$ cat src/rtl/neopix_frame_sequencer_pkg.sv
// Shared types and defaults for the neopixel frame sequencer.
package neopix_pkg;

    localparam int unsigned NUM_PIXELS_DEF     = 8;
    localparam int unsigned REFRESH_CYCLES_DEF = 833_333;
    localparam int unsigned COLOR_W            = 8;

    typedef struct packed {
        logic [COLOR_W-1:0] r;
        logic [COLOR_W-1:0] g;
        logic [COLOR_W-1:0] b;
    } color_t;

    typedef enum logic [2:0] {
        IDLE,
        LOAD,
        GO,
        DROP,
        TX,
        DONE
    } seq_state_t;

endpackage

$ cat src/rtl/neopix_frame_sequencer_if.sv
// Pixel-write, frame-control and controller-facing signals of the frame sequencer.
interface neopix_frame_sequencer_if
    import neopix_pkg::*;
#(
    parameter int unsigned PIX_W = 3
) ();

    logic                   wr_en;
    logic [PIX_W-1:0]       wr_pixel;
    logic [3*COLOR_W-1:0]   wr_color;
    logic                   frame_req;
    logic                   auto_en;
    logic                   ctrl_ready;
    logic                   load;
    logic                   go;
    logic [PIX_W-1:0]       pixel;
    logic [COLOR_W-1:0]     red;
    logic [COLOR_W-1:0]     green;
    logic [COLOR_W-1:0]     blue;
    logic                   busy;
    logic                   frame_done;

    modport master (
        output wr_en, wr_pixel, wr_color, frame_req, auto_en, ctrl_ready,
        input  load, go, pixel, red, green, blue, busy, frame_done
    );

    modport slave (
        input  wr_en, wr_pixel, wr_color, frame_req, auto_en, ctrl_ready,
        output load, go, pixel, red, green, blue, busy, frame_done
    );

endinterface

$ cat src/rtl/neopix_frame_sequencer_refresh_timer.sv
// Free-running refresh counter; tick_o is high while the counter sits on its wrap value.
module refresh_timer
    import neopix_pkg::*;
#(
    parameter int unsigned REFRESH_CYCLES = REFRESH_CYCLES_DEF
) (
    input  logic clk,
    input  logic rst_n,
    output logic tick_o
);

    localparam int unsigned CNT_W = (REFRESH_CYCLES > 1) ? $clog2(REFRESH_CYCLES) : 1;
    localparam logic [CNT_W-1:0] CNT_LAST = CNT_W'(REFRESH_CYCLES - 1);

    logic [CNT_W-1:0] cnt_q, cnt_d;
    logic             tick_q, tick_d;

    always_comb begin
        cnt_d  = (cnt_q == CNT_LAST) ? '0 : cnt_q + CNT_W'(1);
        tick_d = (cnt_d == CNT_LAST);
    end

    always_ff @(posedge clk or negedge rst_n) begin
        if (!rst_n) begin
            cnt_q  <= '0;
            tick_q <= 1'b0;
        end else begin
            cnt_q  <= cnt_d;
            tick_q <= tick_d;
        end
    end

    assign tick_o = tick_q;

endmodule

$ cat src/rtl/neopix_frame_sequencer.sv
// Pixel buffer plus frame FSM that streams load pulses and a go to the neopixel controller.
module neopix_frame_sequencer
    import neopix_pkg::*;
#(
    parameter int unsigned NUM_PIXELS     = NUM_PIXELS_DEF,
    parameter int unsigned PIX_W          = $clog2(NUM_PIXELS),
    parameter int unsigned REFRESH_CYCLES = REFRESH_CYCLES_DEF,
    parameter int unsigned DROP_TIMEOUT   = 4
) (
    input  logic                        CLOCK_50,
    input  logic                        reset_n,
    neopix_frame_sequencer_if.slave     bus
);

    localparam int unsigned DROP_W = $clog2(DROP_TIMEOUT + 1);
    localparam logic [PIX_W-1:0]  LAST_PIX  = PIX_W'(NUM_PIXELS - 1);
    localparam logic [DROP_W-1:0] DROP_LAST = DROP_W'(DROP_TIMEOUT - 1);

    color_t            buf_q [NUM_PIXELS];
    seq_state_t        state_q, state_d;
    logic [PIX_W-1:0]  idx_q, idx_d;
    logic [DROP_W-1:0] drop_q, drop_d;
    logic              dirty_q, dirty_d;
    logic              pending_q, pending_d;
    logic              load_q, load_d;
    logic              go_q, go_d;
    logic              done_q, done_d;
    logic              busy_q, busy_d;
    logic [PIX_W-1:0]  pixel_q, pixel_d;
    color_t            color_q, color_d;
    logic              tick;
    logic              wr_ok;

    refresh_timer #(
        .REFRESH_CYCLES (REFRESH_CYCLES)
    ) u_refresh_timer (
        .clk    (CLOCK_50),
        .rst_n  (reset_n),
        .tick_o (tick)
    );

    assign wr_ok = bus.wr_en && (32'(bus.wr_pixel) < NUM_PIXELS);

    always_ff @(posedge CLOCK_50 or negedge reset_n) begin
        if (!reset_n) begin
            for (int i = 0; i < int'(NUM_PIXELS); i++) begin
                buf_q[i] <= '0;
            end
        end else if (wr_ok) begin
            buf_q[bus.wr_pixel] <= bus.wr_color;
        end
    end

    // pending sees this cycle's request so a request in IDLE starts the frame on the next edge
    always_comb begin
        state_d   = state_q;
        idx_d     = idx_q;
        drop_d    = drop_q;
        dirty_d   = dirty_q;
        pending_d = pending_q;
        load_d    = 1'b0;
        go_d      = 1'b0;
        done_d    = 1'b0;
        pixel_d   = '0;
        color_d   = '0;

        if (bus.frame_req || (tick && bus.auto_en && dirty_q)) begin
            pending_d = 1'b1;
        end

        case (state_q)
            IDLE: begin
                if (pending_d) begin
                    pending_d = 1'b0;
                    dirty_d   = 1'b0;
                    idx_d     = '0;
                    state_d   = LOAD;
                end
            end
            LOAD: begin
                if (bus.ctrl_ready) begin
                    load_d  = 1'b1;
                    pixel_d = idx_q;
                    color_d = buf_q[idx_q];
                    idx_d   = idx_q + PIX_W'(1);
                    if (idx_q == LAST_PIX) begin
                        state_d = GO;
                    end
                end
            end
            GO: begin
                if (bus.ctrl_ready) begin
                    go_d    = 1'b1;
                    drop_d  = '0;
                    state_d = DROP;
                end
            end
            DROP: begin
                if (!bus.ctrl_ready) begin
                    state_d = TX;
                end else if (drop_q == DROP_LAST) begin
                    state_d = DONE;
                end else begin
                    drop_d = drop_q + DROP_W'(1);
                end
            end
            TX: begin
                if (bus.ctrl_ready) begin
                    state_d = DONE;
                end
            end
            DONE: begin
                done_d  = 1'b1;
                state_d = IDLE;
            end
            default: state_d = IDLE;
        endcase

        // a write landing on the frame-start edge keeps the buffer dirty
        if (wr_ok) begin
            dirty_d = 1'b1;
        end

        busy_d = (state_d != IDLE);
    end

    always_ff @(posedge CLOCK_50 or negedge reset_n) begin
        if (!reset_n) begin
            state_q   <= IDLE;
            idx_q     <= '0;
            drop_q    <= '0;
            dirty_q   <= 1'b0;
            pending_q <= 1'b0;
            load_q    <= 1'b0;
            go_q      <= 1'b0;
            done_q    <= 1'b0;
            busy_q    <= 1'b0;
            pixel_q   <= '0;
            color_q   <= '0;
        end else begin
            state_q   <= state_d;
            idx_q     <= idx_d;
            drop_q    <= drop_d;
            dirty_q   <= dirty_d;
            pending_q <= pending_d;
            load_q    <= load_d;
            go_q      <= go_d;
            done_q    <= done_d;
            busy_q    <= busy_d;
            pixel_q   <= pixel_d;
            color_q   <= color_d;
        end
    end

    assign bus.load       = load_q;
    assign bus.go         = go_q;
    assign bus.frame_done = done_q;
    assign bus.busy       = busy_q;
    assign bus.pixel      = pixel_q;
    assign bus.red        = color_q.r;
    assign bus.green      = color_q.g;
    assign bus.blue       = color_q.b;

endmodule

$ cat src/flat_wrapper.sv
// flat-port wrapper written by rule: the top's interface ports become plain ports
module neopix_frame_sequencer_flat import neopix_pkg::*;
#(
    parameter int unsigned NUM_PIXELS     = NUM_PIXELS_DEF,
    parameter int unsigned PIX_W          = $clog2(NUM_PIXELS),
    parameter int unsigned REFRESH_CYCLES = REFRESH_CYCLES_DEF,
    parameter int unsigned DROP_TIMEOUT   = 4
)
  (CLOCK_50, reset_n, bus_wr_en, bus_wr_pixel, bus_wr_color, bus_frame_req, bus_auto_en, bus_ctrl_ready, bus_load, bus_go, bus_pixel, bus_red, bus_green, bus_blue, bus_busy, bus_frame_done);
  neopix_frame_sequencer_if #(.PIX_W(PIX_W)) bus_i ();
  input  logic CLOCK_50;
  input  logic reset_n;
  input wire logic [$bits(bus_i.wr_en)-1:0] bus_wr_en;
  input wire logic [$bits(bus_i.wr_pixel)-1:0] bus_wr_pixel;
  input wire logic [$bits(bus_i.wr_color)-1:0] bus_wr_color;
  input wire logic [$bits(bus_i.frame_req)-1:0] bus_frame_req;
  input wire logic [$bits(bus_i.auto_en)-1:0] bus_auto_en;
  input wire logic [$bits(bus_i.ctrl_ready)-1:0] bus_ctrl_ready;
  output wire logic [$bits(bus_i.load)-1:0] bus_load;
  output wire logic [$bits(bus_i.go)-1:0] bus_go;
  output wire logic [$bits(bus_i.pixel)-1:0] bus_pixel;
  output wire logic [$bits(bus_i.red)-1:0] bus_red;
  output wire logic [$bits(bus_i.green)-1:0] bus_green;
  output wire logic [$bits(bus_i.blue)-1:0] bus_blue;
  output wire logic [$bits(bus_i.busy)-1:0] bus_busy;
  output wire logic [$bits(bus_i.frame_done)-1:0] bus_frame_done;
  assign bus_i.wr_en = bus_wr_en;
  assign bus_i.wr_pixel = bus_wr_pixel;
  assign bus_i.wr_color = bus_wr_color;
  assign bus_i.frame_req = bus_frame_req;
  assign bus_i.auto_en = bus_auto_en;
  assign bus_i.ctrl_ready = bus_ctrl_ready;
  assign bus_load = bus_i.load;
  assign bus_go = bus_i.go;
  assign bus_pixel = bus_i.pixel;
  assign bus_red = bus_i.red;
  assign bus_green = bus_i.green;
  assign bus_blue = bus_i.blue;
  assign bus_busy = bus_i.busy;
  assign bus_frame_done = bus_i.frame_done;
  neopix_frame_sequencer #(.NUM_PIXELS(NUM_PIXELS), .PIX_W(PIX_W), .REFRESH_CYCLES(REFRESH_CYCLES), .DROP_TIMEOUT(DROP_TIMEOUT)) u_core (.CLOCK_50(CLOCK_50), .reset_n(reset_n), .bus(bus_i));
endmodule
$ cat config.mk
export PLATFORM = ihp-sg13g2
export DESIGN_NAME = neopix_frame_sequencer_flat
export DESIGN_NICKNAME = d
export VERILOG_FILES = /design/src/rtl/neopix_frame_sequencer_pkg.sv /design/src/rtl/neopix_frame_sequencer_if.sv /design/src/rtl/neopix_frame_sequencer_refresh_timer.sv /design/src/rtl/neopix_frame_sequencer.sv /design/src/flat_wrapper.sv
export SDC_FILE = /design/constraint.sdc
export NUM_CORES = 1
export LEC_CHECK = 0
export BUFFER_PORTS_ARGS = -buffer_cell sg13g2_buf_4
export CAP_MARGIN = 20
export CORE_MARGIN = 20
export CORE_UTILIZATION = 35
export DETAILED_ROUTE_END_ITERATION = 12
export PLACE_DENSITY = 0.5
export SETUP_SLACK_MARGIN = 0.3
export SLEW_MARGIN = 20
export SYNTH_ARGS = -nofsm -noshare
export SYNTH_HDL_FRONTEND = slang
export SYNTH_SLANG_ARGS = --single-unit
$ cat constraint.sdc
create_clock -name CLOCK_50 -period 2.2 [get_ports CLOCK_50]
set_input_delay 0.11 -clock CLOCK_50 [delete_from_list [all_inputs] [get_ports CLOCK_50]]
set_output_delay 0.11 -clock CLOCK_50 [all_outputs]
set_load 0.01 [all_outputs]
$ cat ihp-sg13g2_excerpts/config.mk
# Excerpt of ihp-sg13g2/config.mk
# The design's config.mk overrides what is set with ?=.
export DONT_USE_CELLS += \
sg13g2_lgcp_1 \
sg13g2_sighold \
sg13g2_slgcp_1 \
sg13g2_dfrbp_2
export IO_PLACER_V ?= Metal2
export IO_PLACER_H ?= Metal3
export MIN_ROUTING_LAYER    ?= Metal2
export MAX_ROUTING_LAYER    ?= Metal5
$ cat ihp-sg13g2_excerpts/tech.lef
# Excerpt of ihp-sg13g2/lef/sg13g2_tech.lef
LAYER Metal2
  TYPE ROUTING ;
  DIRECTION VERTICAL ;
  PITCH 0.48 ;
  WIDTH 0.20 ;
END Metal2
LAYER Metal3
  TYPE ROUTING ;
  DIRECTION HORIZONTAL ;
  PITCH 0.42 ;
  WIDTH 0.20 ;
END Metal3
LAYER Metal4
  TYPE ROUTING ;
  DIRECTION VERTICAL ;
  PITCH 0.48 ;
  WIDTH 0.20 ;
END Metal4
LAYER Metal5
  TYPE ROUTING ;
  DIRECTION HORIZONTAL ;
  PITCH 0.42 ;
  WIDTH 0.20 ;
END Metal5
# Excerpt of ihp-sg13g2/lef/sg13g2_stdcell.lef
SITE CoreSite
  CLASS CORE ;
  SIZE 0.48 BY 3.78 ;
END CoreSite
$ cat ihp-sg13g2_excerpts/setRC.tcl
# Excerpt of ihp-sg13g2/setRC.tcl
# kohm/um and pF/um, for estimates until the routed wires are extracted.
set_layer_rc -layer Metal2 -resistance 2.53519E-03 -capacitance 1.69121E-04
set_layer_rc -layer Metal3 -resistance 1.54329E-03 -capacitance 1.82832E-04
set_layer_rc -layer Metal4 -resistance 6.31424E-04 -capacitance 1.66454E-04
set_layer_rc -layer Metal5 -resistance 6.84051E-04 -capacitance 8.57431E-05
set_wire_rc -signal -resistance 2.07259E-03 -capacitance 1.73072E-04
set_wire_rc -clock -resistance 2.48603E-03 -capacitance 1.44812E-04
$ cat ihp-sg13g2_excerpts/cells.lib
/* Parts of the Liberty data used for synthesis and timing (excerpt, values as in the source). It
   holds, for a selection of cell families, the type with the most total area after synthesis (run
   1). It also covers part of the worst setup path after layout (run 1). Some of that path's arcs
   have their delay table, in full. Everything else is left out. */
/* ihp-sg13g2/lib/sg13g2_stdcell_typ_1p20V_25C.lib */
library (sg13g2_stdcell_typ_1p20V_25C) {
  delay_model : table_lookup;
  capacitive_load_unit (1,pf);
  leakage_power_unit : "1pW";
  time_unit : "1ns";
  voltage_unit : "1V";
  input_threshold_pct_fall : 50;
  input_threshold_pct_rise : 50;
  nom_temperature : 25;
  nom_voltage : 1.2;
  output_threshold_pct_fall : 50;
  output_threshold_pct_rise : 50;
  slew_lower_threshold_pct_fall : 20;
  slew_lower_threshold_pct_rise : 20;
  slew_upper_threshold_pct_fall : 80;
  slew_upper_threshold_pct_rise : 80;
  operating_conditions (sg13g2_stdcell_typ_1p20V_25C) {
    process : 1;
    temperature : 25;
    voltage : 1.2;
  }
  lu_table_template (TIMING_DELAY_7x7ds1) {
    variable_1 : input_net_transition;
    variable_2 : total_output_net_capacitance;
  }
  cell (sg13g2_and4_1) {
    area : 14.5152;
    pin (X) {
      direction : "output";
      function : "(A*B*C*D)";
      timing () {
        related_pin : "B";
        timing_sense : positive_unate;
        timing_type : combinational;
        cell_rise (TIMING_DELAY_7x7ds1) {
          index_1 ("0.0186, 0.0966, 0.174, 0.3294, 0.6408, 1.263, 2.5074");
          index_2 ("0.001, 0.0234, 0.039, 0.0648, 0.108, 0.18, 0.3");
          values ( \
            "0.127583, 0.210797, 0.255763, 0.328406, 0.44857, 0.647727, 0.979931", \
            "0.157046, 0.240545, 0.285983, 0.35858, 0.478557, 0.678141, 1.0117", \
            "0.18056, 0.26552, 0.311143, 0.383898, 0.504006, 0.703886, 1.036", \
            "0.217087, 0.304998, 0.350972, 0.42413, 0.544678, 0.744496, 1.07682", \
            "0.270831, 0.3647, 0.411112, 0.48413, 0.604255, 0.804193, 1.13718", \
            "0.345623, 0.453648, 0.501508, 0.574126, 0.69408, 0.894551, 1.22651", \
            "0.453219, 0.583462, 0.636456, 0.712449, 0.833553, 1.03429, 1.36555" \
          );
        }
      }
    }
    pin (A) {
      direction : "input";
      capacitance : 0.00236977;
      rise_capacitance : 0.0023564;
      fall_capacitance : 0.00238314;
    }
    pin (B) {
      direction : "input";
      capacitance : 0.00249579;
      rise_capacitance : 0.00253026;
      fall_capacitance : 0.00246131;
    }
    pin (C) {
      direction : "input";
      capacitance : 0.00249119;
      rise_capacitance : 0.00253497;
      fall_capacitance : 0.00244741;
    }
    pin (D) {
      direction : "input";
      capacitance : 0.00249915;
      rise_capacitance : 0.00255237;
      fall_capacitance : 0.00244592;
    }
  }
  cell (sg13g2_dfrbpq_1) {
    area : 48.9888;
    cell_leakage_power : 510.516;
    pin (Q) {
      direction : "output";
      function : "IQ";
    }
    pin (CLK) {
      direction : "input";
      capacitance : 0.00276968;
      rise_capacitance : 0.00296935;
      fall_capacitance : 0.00253673;
    }
    pin (D) {
      direction : "input";
      capacitance : 0.00141962;
      rise_capacitance : 0.00140953;
      fall_capacitance : 0.00142972;
    }
    pin (RESET_B) {
      direction : "input";
      capacitance : 0.00508666;
      rise_capacitance : 0.00509659;
      fall_capacitance : 0.00507838;
    }
    ff (IQ,IQN) {
      clear : "RESET_B'";
      clocked_on : "CLK";
      next_state : "D";
    }
  }
  cell (sg13g2_mux2_1) {
    area : 18.144;
    cell_leakage_power : 246.339;
    pin (X) {
      direction : "output";
      function : "(!S*A0)+(S*A1)";
    }
    pin (A0) {
      direction : "input";
      capacitance : 0.00278055;
      rise_capacitance : 0.00282301;
      fall_capacitance : 0.00273808;
    }
    pin (A1) {
      direction : "input";
      capacitance : 0.00288461;
      rise_capacitance : 0.0029269;
      fall_capacitance : 0.00284232;
    }
    pin (S) {
      direction : "input";
      capacitance : 0.00505031;
      rise_capacitance : 0.00509659;
      fall_capacitance : 0.00500403;
    }
  }
  cell (sg13g2_nand2_1) {
    area : 7.2576;
    cell_leakage_power : 81.2456;
    pin (Y) {
      direction : "output";
      function : "!(A*B)";
    }
    pin (A) {
      direction : "input";
      capacitance : 0.00288593;
      rise_capacitance : 0.00292764;
      fall_capacitance : 0.00284422;
    }
    pin (B) {
      direction : "input";
      capacitance : 0.00297812;
      rise_capacitance : 0.00309603;
      fall_capacitance : 0.0028602;
    }
  }
  cell (sg13g2_nand4_1) {
    area : 10.8864;
    pin (Y) {
      direction : "output";
      function : "!(A*B*C*D)";
      timing () {
        related_pin : "C";
        timing_sense : negative_unate;
        timing_type : combinational;
        cell_fall (TIMING_DELAY_7x7ds1) {
          index_1 ("0.0186, 0.0966, 0.174, 0.3294, 0.6408, 1.263, 2.5074");
          index_2 ("0.001, 0.0234, 0.039, 0.0648, 0.108, 0.18, 0.3");
          values ( \
            "0.0791897, 0.257114, 0.379621, 0.581898, 0.920276, 1.48483, 2.42468", \
            "0.10484, 0.287102, 0.410026, 0.612881, 0.951772, 1.51633, 2.45636", \
            "0.122763, 0.31317, 0.436788, 0.639716, 0.978718, 1.5433, 2.48382", \
            "0.149237, 0.359991, 0.487556, 0.692292, 1.03187, 1.59691, 2.53813", \
            "0.184844, 0.43981, 0.57861, 0.793643, 1.13878, 1.70466, 2.64554", \
            "0.231357, 0.56474, 0.728882, 0.968928, 1.3381, 1.91894, 2.86522", \
            "0.305536, 0.750595, 0.96008, 1.24848, 1.67121, 2.30329, 3.28792" \
          );
        }
      }
    }
    pin (A) {
      direction : "input";
      capacitance : 0.00287103;
      rise_capacitance : 0.00290247;
      fall_capacitance : 0.00283958;
    }
    pin (B) {
      direction : "input";
      capacitance : 0.00301034;
      rise_capacitance : 0.00310698;
      fall_capacitance : 0.00291369;
    }
    pin (C) {
      direction : "input";
      capacitance : 0.00302907;
      rise_capacitance : 0.00313842;
      fall_capacitance : 0.00291972;
    }
    pin (D) {
      direction : "input";
      capacitance : 0.00299934;
      rise_capacitance : 0.00312127;
      fall_capacitance : 0.00287742;
    }
  }
}
Use of the excerpt's cells after synthesis (run 1).
Cells by type: dfrbpq_1 (number 255, area 12492.1 µm²); mux2_1 (number 194, area 3519.9 µm²); nand2_1 (number 63, area 457.2 µm²); nand4_1 (number 7, area 76.2 µm²); and4_1 (number 2, area 29.0 µm²); types not in the excerpt (27) (number 280, area 3962.5 µm²); all cells (number 801, area 20537.0 µm²).

Cell delays on the worst setup path of the routed design (run 1). Extracted parasitics: loads include the wires, and delays are computed at the effective capacitance, not at the whole load.

Path type: register to register. Launch clock arrival: 0.2869 ns.

Arc by arc: dfrbpq_1 (timing arc CLK -> Q, edges rise -> rise, wire delay to the input 0.0000 ns, slew at the input 0.0244 ns, load 0.0223 pF, cell delay 0.2211 ns); and4_1 (timing arc B -> X, edges rise -> rise, wire delay to the input 0.0003 ns, slew at the input 0.0976 ns, load 0.0271 pF, cell delay 0.2514 ns); nand4_1 (timing arc C -> Y, edges rise -> fall, wire delay to the input 0.0004 ns, slew at the input 0.1275 ns, load 0.0430 pF, cell delay 0.4515 ns); nor2_2 (timing arc A -> Y, edges fall -> rise, wire delay to the input 0.0008 ns, slew at the input 0.4860 ns, load 0.0182 pF, cell delay 0.1961 ns); mux2_1 (timing arc S -> X, edges rise -> fall, wire delay to the input 0.0001 ns, slew at the input 0.1517 ns, load 0.0066 pF, cell delay 0.2037 ns); nor4_2 (timing arc D -> Y, edges fall -> rise, wire delay to the input 0.0001 ns, slew at the input 0.0451 ns, load 0.0028 pF, cell delay 0.0815 ns).

Arrival time: 1.6938 ns. Required time: 2.3557 ns. Setup slack: 0.6619 ns.

==> impl_metrics.ini, run 1 <==
[clocking]
htree_levels = 3
cts_tree = built
clkSinkCount = 255
clockRootBuffer = buf_8
clock_latency_ns = 0.29
clk_pin_slew_worst_paths_ns = 0.03
clockBufferDepth = 3
cts_made_buffers = 41

[placement]
place.detailed.hpwl_um = 26900
dp_slack_ns = 0.666
post-place-cells = 892
globalplace.congestion = 0.478
port_buffers = 63
dpl_cell_area_um2 = 21600

[synthesis]
syn_area_per_cell_um2 = 25.6
synth-compound-area-share = 0.0199
ys_seq_elements = 255
ys_seq_area_frac = 0.608
syn_inst = 801
synth_area_leaders = dfrbpq_1 61%, mux2_1 17%, mux4_1 8.9%
synth_simple_gate_area_share = 0.0629
synth_warnings = 1
synth_nets = 834
synth_xor_area_frac = 0.0120
synth_ff_type = dfrbpq_1
synth.distinct_cells = 32
syn_area_um2 = 20500
synth_top_area_share = 0.608
synth_top_area_cell = dfrbpq_1
synth_comb_area_leader = multiplexers
yosys-mux-area-fraction = 0.260

[drt]
first_pass_iters = 4
wire_per_inst_um = 40.0
ant_nets = 0
drc = 0
metal2_length_um = 20200
metal4_length_um = 269
vias = 6512
via_per_inst = 6.95
routed_wirelength_um = 37500
drt_iter0_markers = 277
metal3_wirelength_um = 17100

[floorplanning]
die_x_um = 282
coreArea_um2 = 57600
n_tap_cell = 0
initial_utilization = 0.356
boundaryPins = 64
die-area_um2 = 79700
die_h_um = 282
rows = 63

[power_and_ir_drop]
clockPowerShare = 0.260
p_comb_frac = 0.190
p_int_mw = 11.5
p_total_mw = 14.3
power.density_nw_per_um2 = 614
p_leak_nw = 2320
seqPwrFrac = 0.550
p_sw_mw = 2.76
swShare = 0.193
irDropWorstVdd_mv = 5.46

[finish]
fin_area_um2 = 23300
diodes = 0
final_cells = 937
final_common_cell = dfrbpq_1
syn_to_final_growth_pct = 13.5
layout-drive-gt1-share = 0.139
final.fill_count = 3311
post-route-util = 0.405
final-seq-area_um2 = 12500
final_cell_mix = 255 x dfrbpq_1, 194 x mux2_1, 86 x buf_1
nets = 971
multi_input_comb_area_um2 = 7300

[sta]
fin_setup_tns_ns = 0
layout_min_cycle_time_ns = 1.54
hold_viol_final = 0
slew_headroom = 0.782
setup_viol = 0
finalCritPeriodShare = 0.699
maxSlewViolCount = 0
rsz0062_at_grt = false
clock.fmax_mhz = 650
whs_ns = 0.0395
fin_worst_skew_ns = 0.00827
drv_fanout = 0
worst_pin_slew_ns = 0.547
finalWorstSetupSlack_ns = 0.662

[global_routing]
metal3_usage = 0.101
top_usage_layer = Metal2
grt_pass1_wl_um = 57100
grt-ovfl-total = 0
use_metal2 = 0.152
antenna_found_initial = 0
gr-usage-metal4 = 0
grt_pass1_vias = 7392
grt_max_degree = 9
gr-usage-all-layers = 0.0618

[critical_path]
cp_slowest_cell = nand4_1
critPathArrivalTime_ns = 1.69
endpoint_kind = register
start_kind = register
regToRegSetupSlack_ns = 0.66
crit_family = simple AND/OR/NAND/NOR gates
critical_path_required_ns = 2.36
critPathMaxFanout = 8
path_buf_inv = 0
worstSetupPathType = reg -> reg
path_cells = and4_1, nand4_1, nor2_2, mux2_1, nor4_2
max_stage_delay_ns = 0.45

[min_path]
hp-class = in -> reg

[run_status]
status = completed

[flow_run]
maxCapViolCount = 0
## layer usage
layer   vias to the layer above  share of wire
Metal5                        -              0
Metal4                        0         0.0072
Metal3                       44           0.45
Metal2                     3113           0.54
Metal1                     3355              -
## area by class of cell
class / count / area share
flip-flops and latches: 255 / 0.536
multi-input cells: 453 / 0.313
repair buffers: 171 / 0.0757
clock buffers: 41 / 0.0714
inverters: 16 / 0.00381
clock inverters: 1 / 0.000233
## sequential cells by signal, summed over array words and instances, names as in the netlist
name and count:
u_core.bus.pixel 3, u_core.u_refresh_timer.cnt_q 20, u_core.pending_q 1, u_core.bus.blue 8, u_core.buf_q 192, u_core.bus.frame_done 1, u_core.idx_q 3, u_core.u_refresh_timer.tick_o 1
u_core.bus.busy 1, u_core.dirty_q 1, u_core.bus.load 1, u_core.drop_q 3, u_core.bus.go 1, u_core.state_q 3, u_core.bus.red 8, u_core.bus.green 8
## final timing paths
check,startpoint,endpoint,cells after the start
min in group asynchronous,reset_n,u_core.buf_q[2],1
worst max-delay path,u_core.u_refresh_timer.cnt_q[1],u_core.u_refresh_timer.tick_o,5
worst min-delay path,bus_wr_color[5],u_core.buf_q[173],2
max in group asynchronous,reset_n,u_core.buf_q[43],5
worst max register to register,u_core.u_refresh_timer.cnt_q[1],u_core.u_refresh_timer.tick_o,5
worst min register to register,u_core.u_refresh_timer.cnt_q[3],u_core.u_refresh_timer.cnt_q[3],1
## logic make-up (layout without fill, tap and decap cells)
kind of cell | Yosys count | in the layout
multiplexers | 242 | 242
flip-flops | 255 | 255
buffers and inverters | 93 | 229
XOR/XNOR | 17 | 17
AND/OR/NAND/NOR | 151 | 151
AO/OA/AOI/OAI | 43 | 43
## synthesized netlist by cell type, drive strengths merged, types with 4 or more instances
| cell type | instances |
|---|---|
| nand4 | 7 |
| xnor2 | 14 |
| nand2b | 11 |
| or2 | 4 |
| nand2 | 63 |
| nand3 | 8 |
| inv | 16 |
| a22oi | 4 |
| buf | 77 |
| dfrbpq | 255 |
| nor3 | 7 |
| nor2 | 31 |
| a21oi | 29 |
| o21ai | 7 |
| mux2 | 194 |
| nor2b | 6 |
| mux4 | 48 |
| and2 | 5 |
## power by group through the flow
| stage | combinational, mW | sequential [mW] | clock [mW] |
|---|---|---|---|
| 2_1_floorplan | 1.96 | 7.80 | 0 |
| 3_3_place_gp | 2.74 | 7.88 | 0 |
| 3_5_place_dp | 2.75 | 7.92 | 0 |
| 4_1_cts | 2.77 | 7.87 | 3.77 |
| 5_1_grt | 2.95 | 7.94 | 3.94 |
| 6_report | 2.72 | 7.86 | 3.72 |
## repair_timing
item                      in CTS  in global routing
setup buffers                  0                  0
hold endpoints to repair       1                  2
resized for setup              0                  0
hold buffers                   1                  2
## worst reg2reg max path, stage by stage (launching register included)
cell and delay (ns):
dfrbpq_1 0.22, and4_1 0.25, nand4_1 0.45, nor2_2 0.20
mux2_1 0.20, nor4_2 0.08
Note: power is estimated with default switching activity, not from simulation.
==> inputs of run 2 (changes only) <==
--- a/config.mk
+++ b/config.mk
@@ -10,7 +10,7 @@
 export CORE_MARGIN = 20
 export CORE_UTILIZATION = 35
 export DETAILED_ROUTE_END_ITERATION = 12
-export PLACE_DENSITY = 0.5
+export PLACE_DENSITY = 0.52
 export SETUP_SLACK_MARGIN = 0.3
 export SLEW_MARGIN = 20
 export SYNTH_ARGS = -nofsm -noshare
==> constraint.sdc (replaced) <==
create_clock -name CLOCK_50 -period 1.3 [get_ports CLOCK_50]
set_input_delay 0.065 -clock CLOCK_50 [delete_from_list [all_inputs] [get_ports CLOCK_50]]
set_output_delay 0.065 -clock CLOCK_50 [all_outputs]
set_load 0.01 [all_outputs]
==> run 2 against run 1 <==
Fmax is 47% higher. Worst setup slack worse by 0.41 ns. Total power grew 74%. Utilization grew 2.7 points. Sequential power increased by 69%. Largest cell class unchanged. Sequential cell count stayed put. Critical endpoint unchanged. Wire length down 2.1%. Via count up 1.2%. Worst hold slack gained 0.058 ns. Critical path depth rose by 1. Register-to-register slack worse by 0.41 ns. Sequential share of layout area shrank 3.3 points.
==> impl_metrics.ini, run 2 (synthesized netlist as in run 1, its figures left out) <==
[min_path]
hold_depth = 4
min_to = u_core.pending_q
hp-class = in -> reg
hp-start = bus_auto_en

[drt]
ant_nets = 0
wire_per_inst_um = 36.1
drc = 0
drt_iter0_markers = 177
routed_wirelength_um = 36700
via_per_inst = 6.49
vias = 6590
first_pass_iters = 4

[power_and_ir_drop]
irDropWorstVdd_mv = 11.6
power.density_nw_per_um2 = 998
p_leak_nw = 2260

[floorplanning]
n_tap_cell = 0
die-area_um2 = 79700
coreArea_um2 = 57600
rows = 63
boundaryPins = 64
die_x_um = 282
die_h_um = 282
initial_utilization = 0.356

[finish]
largest_reg_flops = 192
nets = 1049
diodes = 0
final_common_cell = dfrbpq_1
final_cell_mix = 238 x dfrbpq_1, 194 x mux2_1, 82 x buf_4
regMostFlops = u_core.buf_q
layout-drive-gt1-share = 0.235
final.fill_count = 3195
top_regs = u_core.buf_q: 192 flops, u_core.u_refresh_timer.cnt_q: 20 flops
syn_to_final_growth_pct = 21.2

[sta]
fin_setup_tns_ns = 0
finalCritPeriodShare = 0.804
drv_fanout = 0
rsz0062_at_grt = true
slew_headroom = 0.867
finalWorstSetupSlack_ns = 0.255
setup_viol = 0
worst_pin_slew_ns = 0.332
layout_min_cycle_time_ns = 1.05
maxSlewViolCount = 0
clock.fmax_mhz = 957
fin_worst_skew_ns = 0.00792
hold_viol_final = 0

[clocking]
clk_pin_slew_worst_paths_ns = 0.03
clockBufferDepth = 3
clkSinkCount = 255
clockRootBuffer = buf_8
cts_made_buffers = 41
clock_latency_ns = 0.29
cts_tree = built
htree_levels = 3

[global_routing]
grt_pass1_wl_um = 56100
gr-usage-all-layers = 0.0607
grt_pass1_vias = 7563
grt_max_degree = 9
antenna_found_initial = 0
grt-ovfl-total = 0

[critical_path]
reg2reg_depth = 6
rr_startpoint = u_core.u_refresh_timer.cnt_q[7]
regToRegSetupSlack_ns = 0.25
critPathArrivalTime_ns = 1.20
critPathMaxFanout = 3
endpoint_kind = register
start_kind = register
worstSetupPathType = reg -> reg
critical_path_required_ns = 1.45
r2r-end = u_core.u_refresh_timer.tick_o

[placement]
place.detailed.hpwl_um = 26000
globalplace.congestion = 0.476
port_buffers = 63
dp_slack_ns = 0.137

[run_status]
status = completed

[flow_run]
maxCapViolCount = 0
## run 2: changes by cell type in the layout (fill, tap and decap cells not counted), sizes merged
| cell | change |
|---|---|
| buf | +54 |
| dlygate4sd3 | +24 |
## run 2: worst max-delay path by stage
stage	startpoint	endpoint	slack, ns	cells after the start
CTS	u_core.u_refresh_timer.cnt_q[7]	u_core.u_refresh_timer.tick_o	0.26	6
global placement	u_core.u_refresh_timer.cnt_q[1]	u_core.u_refresh_timer.tick_o	0.15	6
finish	u_core.u_refresh_timer.cnt_q[7]	u_core.u_refresh_timer.tick_o	0.25	6
detailed placement	u_core.u_refresh_timer.cnt_q[2]	u_core.u_refresh_timer.tick_o	0.14	6
floorplan	u_core.u_refresh_timer.cnt_q[0]	u_core.u_refresh_timer.tick_o	0.17	8
global route	u_core.u_refresh_timer.cnt_q[7]	u_core.u_refresh_timer.tick_o	0.19	6
## run 2: stage by stage
stage	util	cells	total power, mW	hold slack (ns)	area, um2
6_report	0.432	1015	24.8	0.0973	24900
3_5_place_dp	0.386	909	18.4	0.254	22200
2_1_floorplan	-	801	16.5	0.162	20600
4_1_cts	0.428	1003	24.9	0.0778	24700
5_1_grt	0.432	1015	25.7	0.0769	24900
3_3_place_gp	0.386	909	18.4	0.252	22200
## run 2: metal layers
metal	global-route usage	routed length, um	up-vias
Metal2	0.134	18400	3052
Metal1	-	-	3518
Metal5	0	0	-
Metal3	0.111	18100	20
Metal4	0.000108	131	0
## run 2: repair_timing
item                       CTS  global route
setup endpoints to repair   40            46
gates resized for setup     43            31
setup buffers               25            12
hold endpoints to repair   193             0
pin swaps                    7            18
hold buffers                27             0
## run 2: cell type report
cell class                      instances  area [um2]  area share
Clock inverter                          1        5.44    0.000219
Multi-Input combinational cell        453        7410       0.298
Timing Repair Buffer                  249        3200       0.128
Inverter                               16        92.5     0.00372
Sequential cell                       255       12500       0.503
Clock buffer                           41        1660      0.0669
## run 2: worst max-delay path: stages, from the launching register on
cell,delay (ns)
dfrbpq_2,0.19
and4_1,0.16
nand4_1,0.12
buf_4,0.11
buf_1,0.07
xnor2_1,0.12
nor4_2,0.14
## run 2: where the power goes
part           total [mW]  internal, mW  switching, mW
Sequential           13.3          12.7          0.559
Combinational        5.21          3.24           1.97
Clock                6.32          4.08           2.24
==> inputs of run 3 (changes only) <==
--- a/config.mk
+++ b/config.mk
@@ -5,12 +5,13 @@
 export SDC_FILE = /design/constraint.sdc
 export NUM_CORES = 1
 export LEC_CHECK = 0
+export ABC_AREA = 1
 export BUFFER_PORTS_ARGS = -buffer_cell sg13g2_buf_4
 export CAP_MARGIN = 20
 export CORE_MARGIN = 20
 export CORE_UTILIZATION = 35
 export DETAILED_ROUTE_END_ITERATION = 12
-export PLACE_DENSITY = 0.52
+export PLACE_DENSITY = 0.5
 export SETUP_SLACK_MARGIN = 0.3
 export SLEW_MARGIN = 20
 export SYNTH_ARGS = -nofsm -noshare
==> constraint.sdc (replaced) <==
create_clock -name CLOCK_50 -period 1 [get_ports CLOCK_50]
set_input_delay 0.05 -clock CLOCK_50 [delete_from_list [all_inputs] [get_ports CLOCK_50]]
set_output_delay 0.05 -clock CLOCK_50 [all_outputs]
set_load 0.01 [all_outputs]
==> run 3 against run 2 <==
The run now ends with negative hold slack, negative setup slack unresolved. Area after synthesis up 2.8%. Die area up 2.4%. Worst setup slack worse by 0.75 ns. Highest routed layer unchanged.
==> impl_metrics.ini, run 3 <==
[synthesis]
synth_nets = 1341
yosysMostFrequentCell = dfrbpq_1
syn_area_per_cell_um2 = 16.1
synth_top_area_share = 0.592
ys_seq_elements = 255
syn_inst = 1308
synth.distinct_cells = 23
syn_area_um2 = 21100
yosys-top-cells-count = 255 x dfrbpq_1, 236 x nand2_1, 219 x o21ai_1, 116 x inv_1, 107 x a21oi_1
synth_top_area_cell = dfrbpq_1
synth_area_leaders = dfrbpq_1 59%, o21ai_1 9.4%, nand2_1 8.1%
ys_seq_area_frac = 0.592
synth_ff_type = dfrbpq_1
synth_warnings = 1

[finish]
final_common_cell = dfrbpq_1
layout-drive-gt1-share = 0.216
syn_to_final_growth_pct = 30.1
nets = 1685
largest_reg_flops = 192
top_regs = u_core.buf_q: 192 flops, u_core.u_refresh_timer.cnt_q: 20 flops
final_cell_mix = 247 x dfrbpq_1, 222 x nand2_1, 219 x o21ai_1
post-route-util = 0.463
fin_area_um2 = 27500
diodes = 0
regMostFlops = u_core.buf_q

[critical_path]
start_kind = register
critical_path_required_ns = 1.18
path_buf_inv = 1
max_stage_delay_ns = 0.19
r2r-end = u_core.u_refresh_timer.cnt_q[19]
regToRegSetupSlack_ns = -0.50
rr_startpoint = u_core.u_refresh_timer.cnt_q[0]
reg2reg_depth = 10
critPathArrivalTime_ns = 1.68
endpoint_kind = register
path_cells = nand2_2, nor3_2, nand4_1, buf_1, nor3_2, nand4_1, nor3_2, nand3_1, o21ai_1, nor2b_1
crit_top_cell = nor3_2
crit_family = simple AND/OR/NAND/NOR gates
cp_slowest_cell = dfrbpq_2
worstSetupPathType = reg -> reg
critPathMaxFanout = 3

[floorplanning]
die-area_um2 = 81600
boundaryPins = 64
die_h_um = 286
initial_utilization = 0.356
n_tap_cell = 0
coreArea_um2 = 59300
rows = 64
die_x_um = 286

[placement]
port_buffers = 63
globalplace.congestion = 0.471
place.detailed.hpwl_um = 32300
dpl_cell_area_um2 = 24600

[power_and_ir_drop]
p_leak_nw = 2190
power.density_nw_per_um2 = 1230
p_total_mw = 33.7
irDropWorstVdd_mv = 24.8

[min_path]
hold_depth = 3
hp-class = in -> reg
min_to = u_core.pending_q
hp-start = bus_auto_en

[clocking]
cts_made_buffers = 41
clk_pin_slew_worst_paths_ns = 0.03
htree_levels = 3
clkSinkCount = 255
clockBufferDepth = 3
clockRootBuffer = buf_8
clock_latency_ns = 0.29
cts_tree = built
hold_buffers = 2

[drt]
drc = 0
first_pass_iters = 4
vias = 9857
drt_iter0_markers = 460
routed_wirelength_um = 44500
ant_nets = 0
wire_per_inst_um = 27.0
via_per_inst = 5.97

[run_status]
status = finished, violations left
violations = negative hold slack, negative setup slack

[global_routing]
grt_pass1_vias = 10250
gr-usage-all-layers = 0.0715
antenna_found_initial = 0
grt_pass1_wl_um = 69000
grt_max_degree = 9
grt-ovfl-total = 0

[sta]
layout_min_cycle_time_ns = 1.50
finalWorstSetupSlack_ns = -0.498
setup_viol = 45
whs_ns = -0.0440
clock.fmax_mhz = 668
rsz0062_at_grt = true
fin_setup_tns_ns = -7.42
maxSlewViolCount = 0
worst_pin_slew_ns = 0.244
drv_fanout = 0
fin_worst_skew_ns = 0.00667
finalCritPeriodShare = 1.50
slew_headroom = 0.903
hold_viol_final = 1

[flow_run]
maxCapViolCount = 0
[run 3: cell count changes in the layout (fill, tap and decap cells not counted), moves of 25 or more]
cell	before	now
nand2_1	61	222
mux2_1	194	0
buf_1	78	163
a21oi_1	21	78
buf_2	35	66
inv_1	14	107
dlygate4sd3_1	27	2
buf_8	34	65
mux4_1	48	0
nand2b_1	11	98
o21ai_1	7	219
nand3_1	8	65
nor2_1	16	46
[run 3: final cells by class]
type | count | area (um2)
clock inverters | 1 | 5.44
multi-input cells | 856 | 7740
fillers | 3521 | 31900
inverters | 118 | 682
clock buffers | 41 | 1660
repair buffers | 380 | 4860
flip-flops and latches | 255 | 12500
[run 3: what timing repair did]
| action | 4_1_cts | 5_1_grt |
|---|---|---|
| pin swaps | 27 | 28 |
| setup endpoints to repair | 60 | 62 |
| hold endpoints to repair | 6 | 1 |
| setup buffers | 33 | 16 |
| resized for setup | 79 | 44 |
[run 3: worst min-delay path: cells and delay by family]
kind	cells	cell delay [ns]
compound gates	1	0.06
buf+inv	1	0.06
simple gates	1	0.05
[run 3: cell families after synthesis]
logic type,Yosys count,synth area share
xor+xnor,5,0.00344
flops,255,0.592
simple gates,498,0.190
buf+inv,197,0.0585
compound gates,353,0.156
[run 3: where the power goes]
group	internal (mW)	switching (mW)
combinational	4.37	3.92
clock	5.31	2.96
sequential	16.5	0.647
total	26.2	7.53
[run 3: how the worst max path moves through the flow]
stage	from	end	slack, ns	cells past startpoint
global placement	u_core.u_refresh_timer.cnt_q[1]	u_core.u_refresh_timer.tick_o	-0.49	13
global route	u_core.u_refresh_timer.cnt_q[0]	u_core.u_refresh_timer.tick_o	-0.65	13
floorplan	u_core.u_refresh_timer.cnt_q[1]	u_core.u_refresh_timer.cnt_q[19]	-0.45	9
finish	u_core.u_refresh_timer.cnt_q[0]	u_core.u_refresh_timer.cnt_q[19]	-0.50	10
detailed placement	u_core.u_refresh_timer.cnt_q[1]	u_core.u_refresh_timer.tick_o	-0.53	13
CTS	u_core.u_refresh_timer.cnt_q[1]	u_core.u_refresh_timer.tick_o	-0.44	11
[run 3: per-stage QoR]
stage	instances	setup slack (ns)
finish	1651	-0.498
global placement	1557	-0.488
CTS	1635	-0.444
global route	1651	-0.651
floorplan	1308	-0.445
detailed placement	1558	-0.531
[run 3: metal layers]
layer	wire (um)	global-route usage	vias up
Metal1	-	-	5172
Metal2	24300	0.177	4600
Metal3	19400	0.115	85
Metal4	717	0.00111	0
Metal5	0	0	-
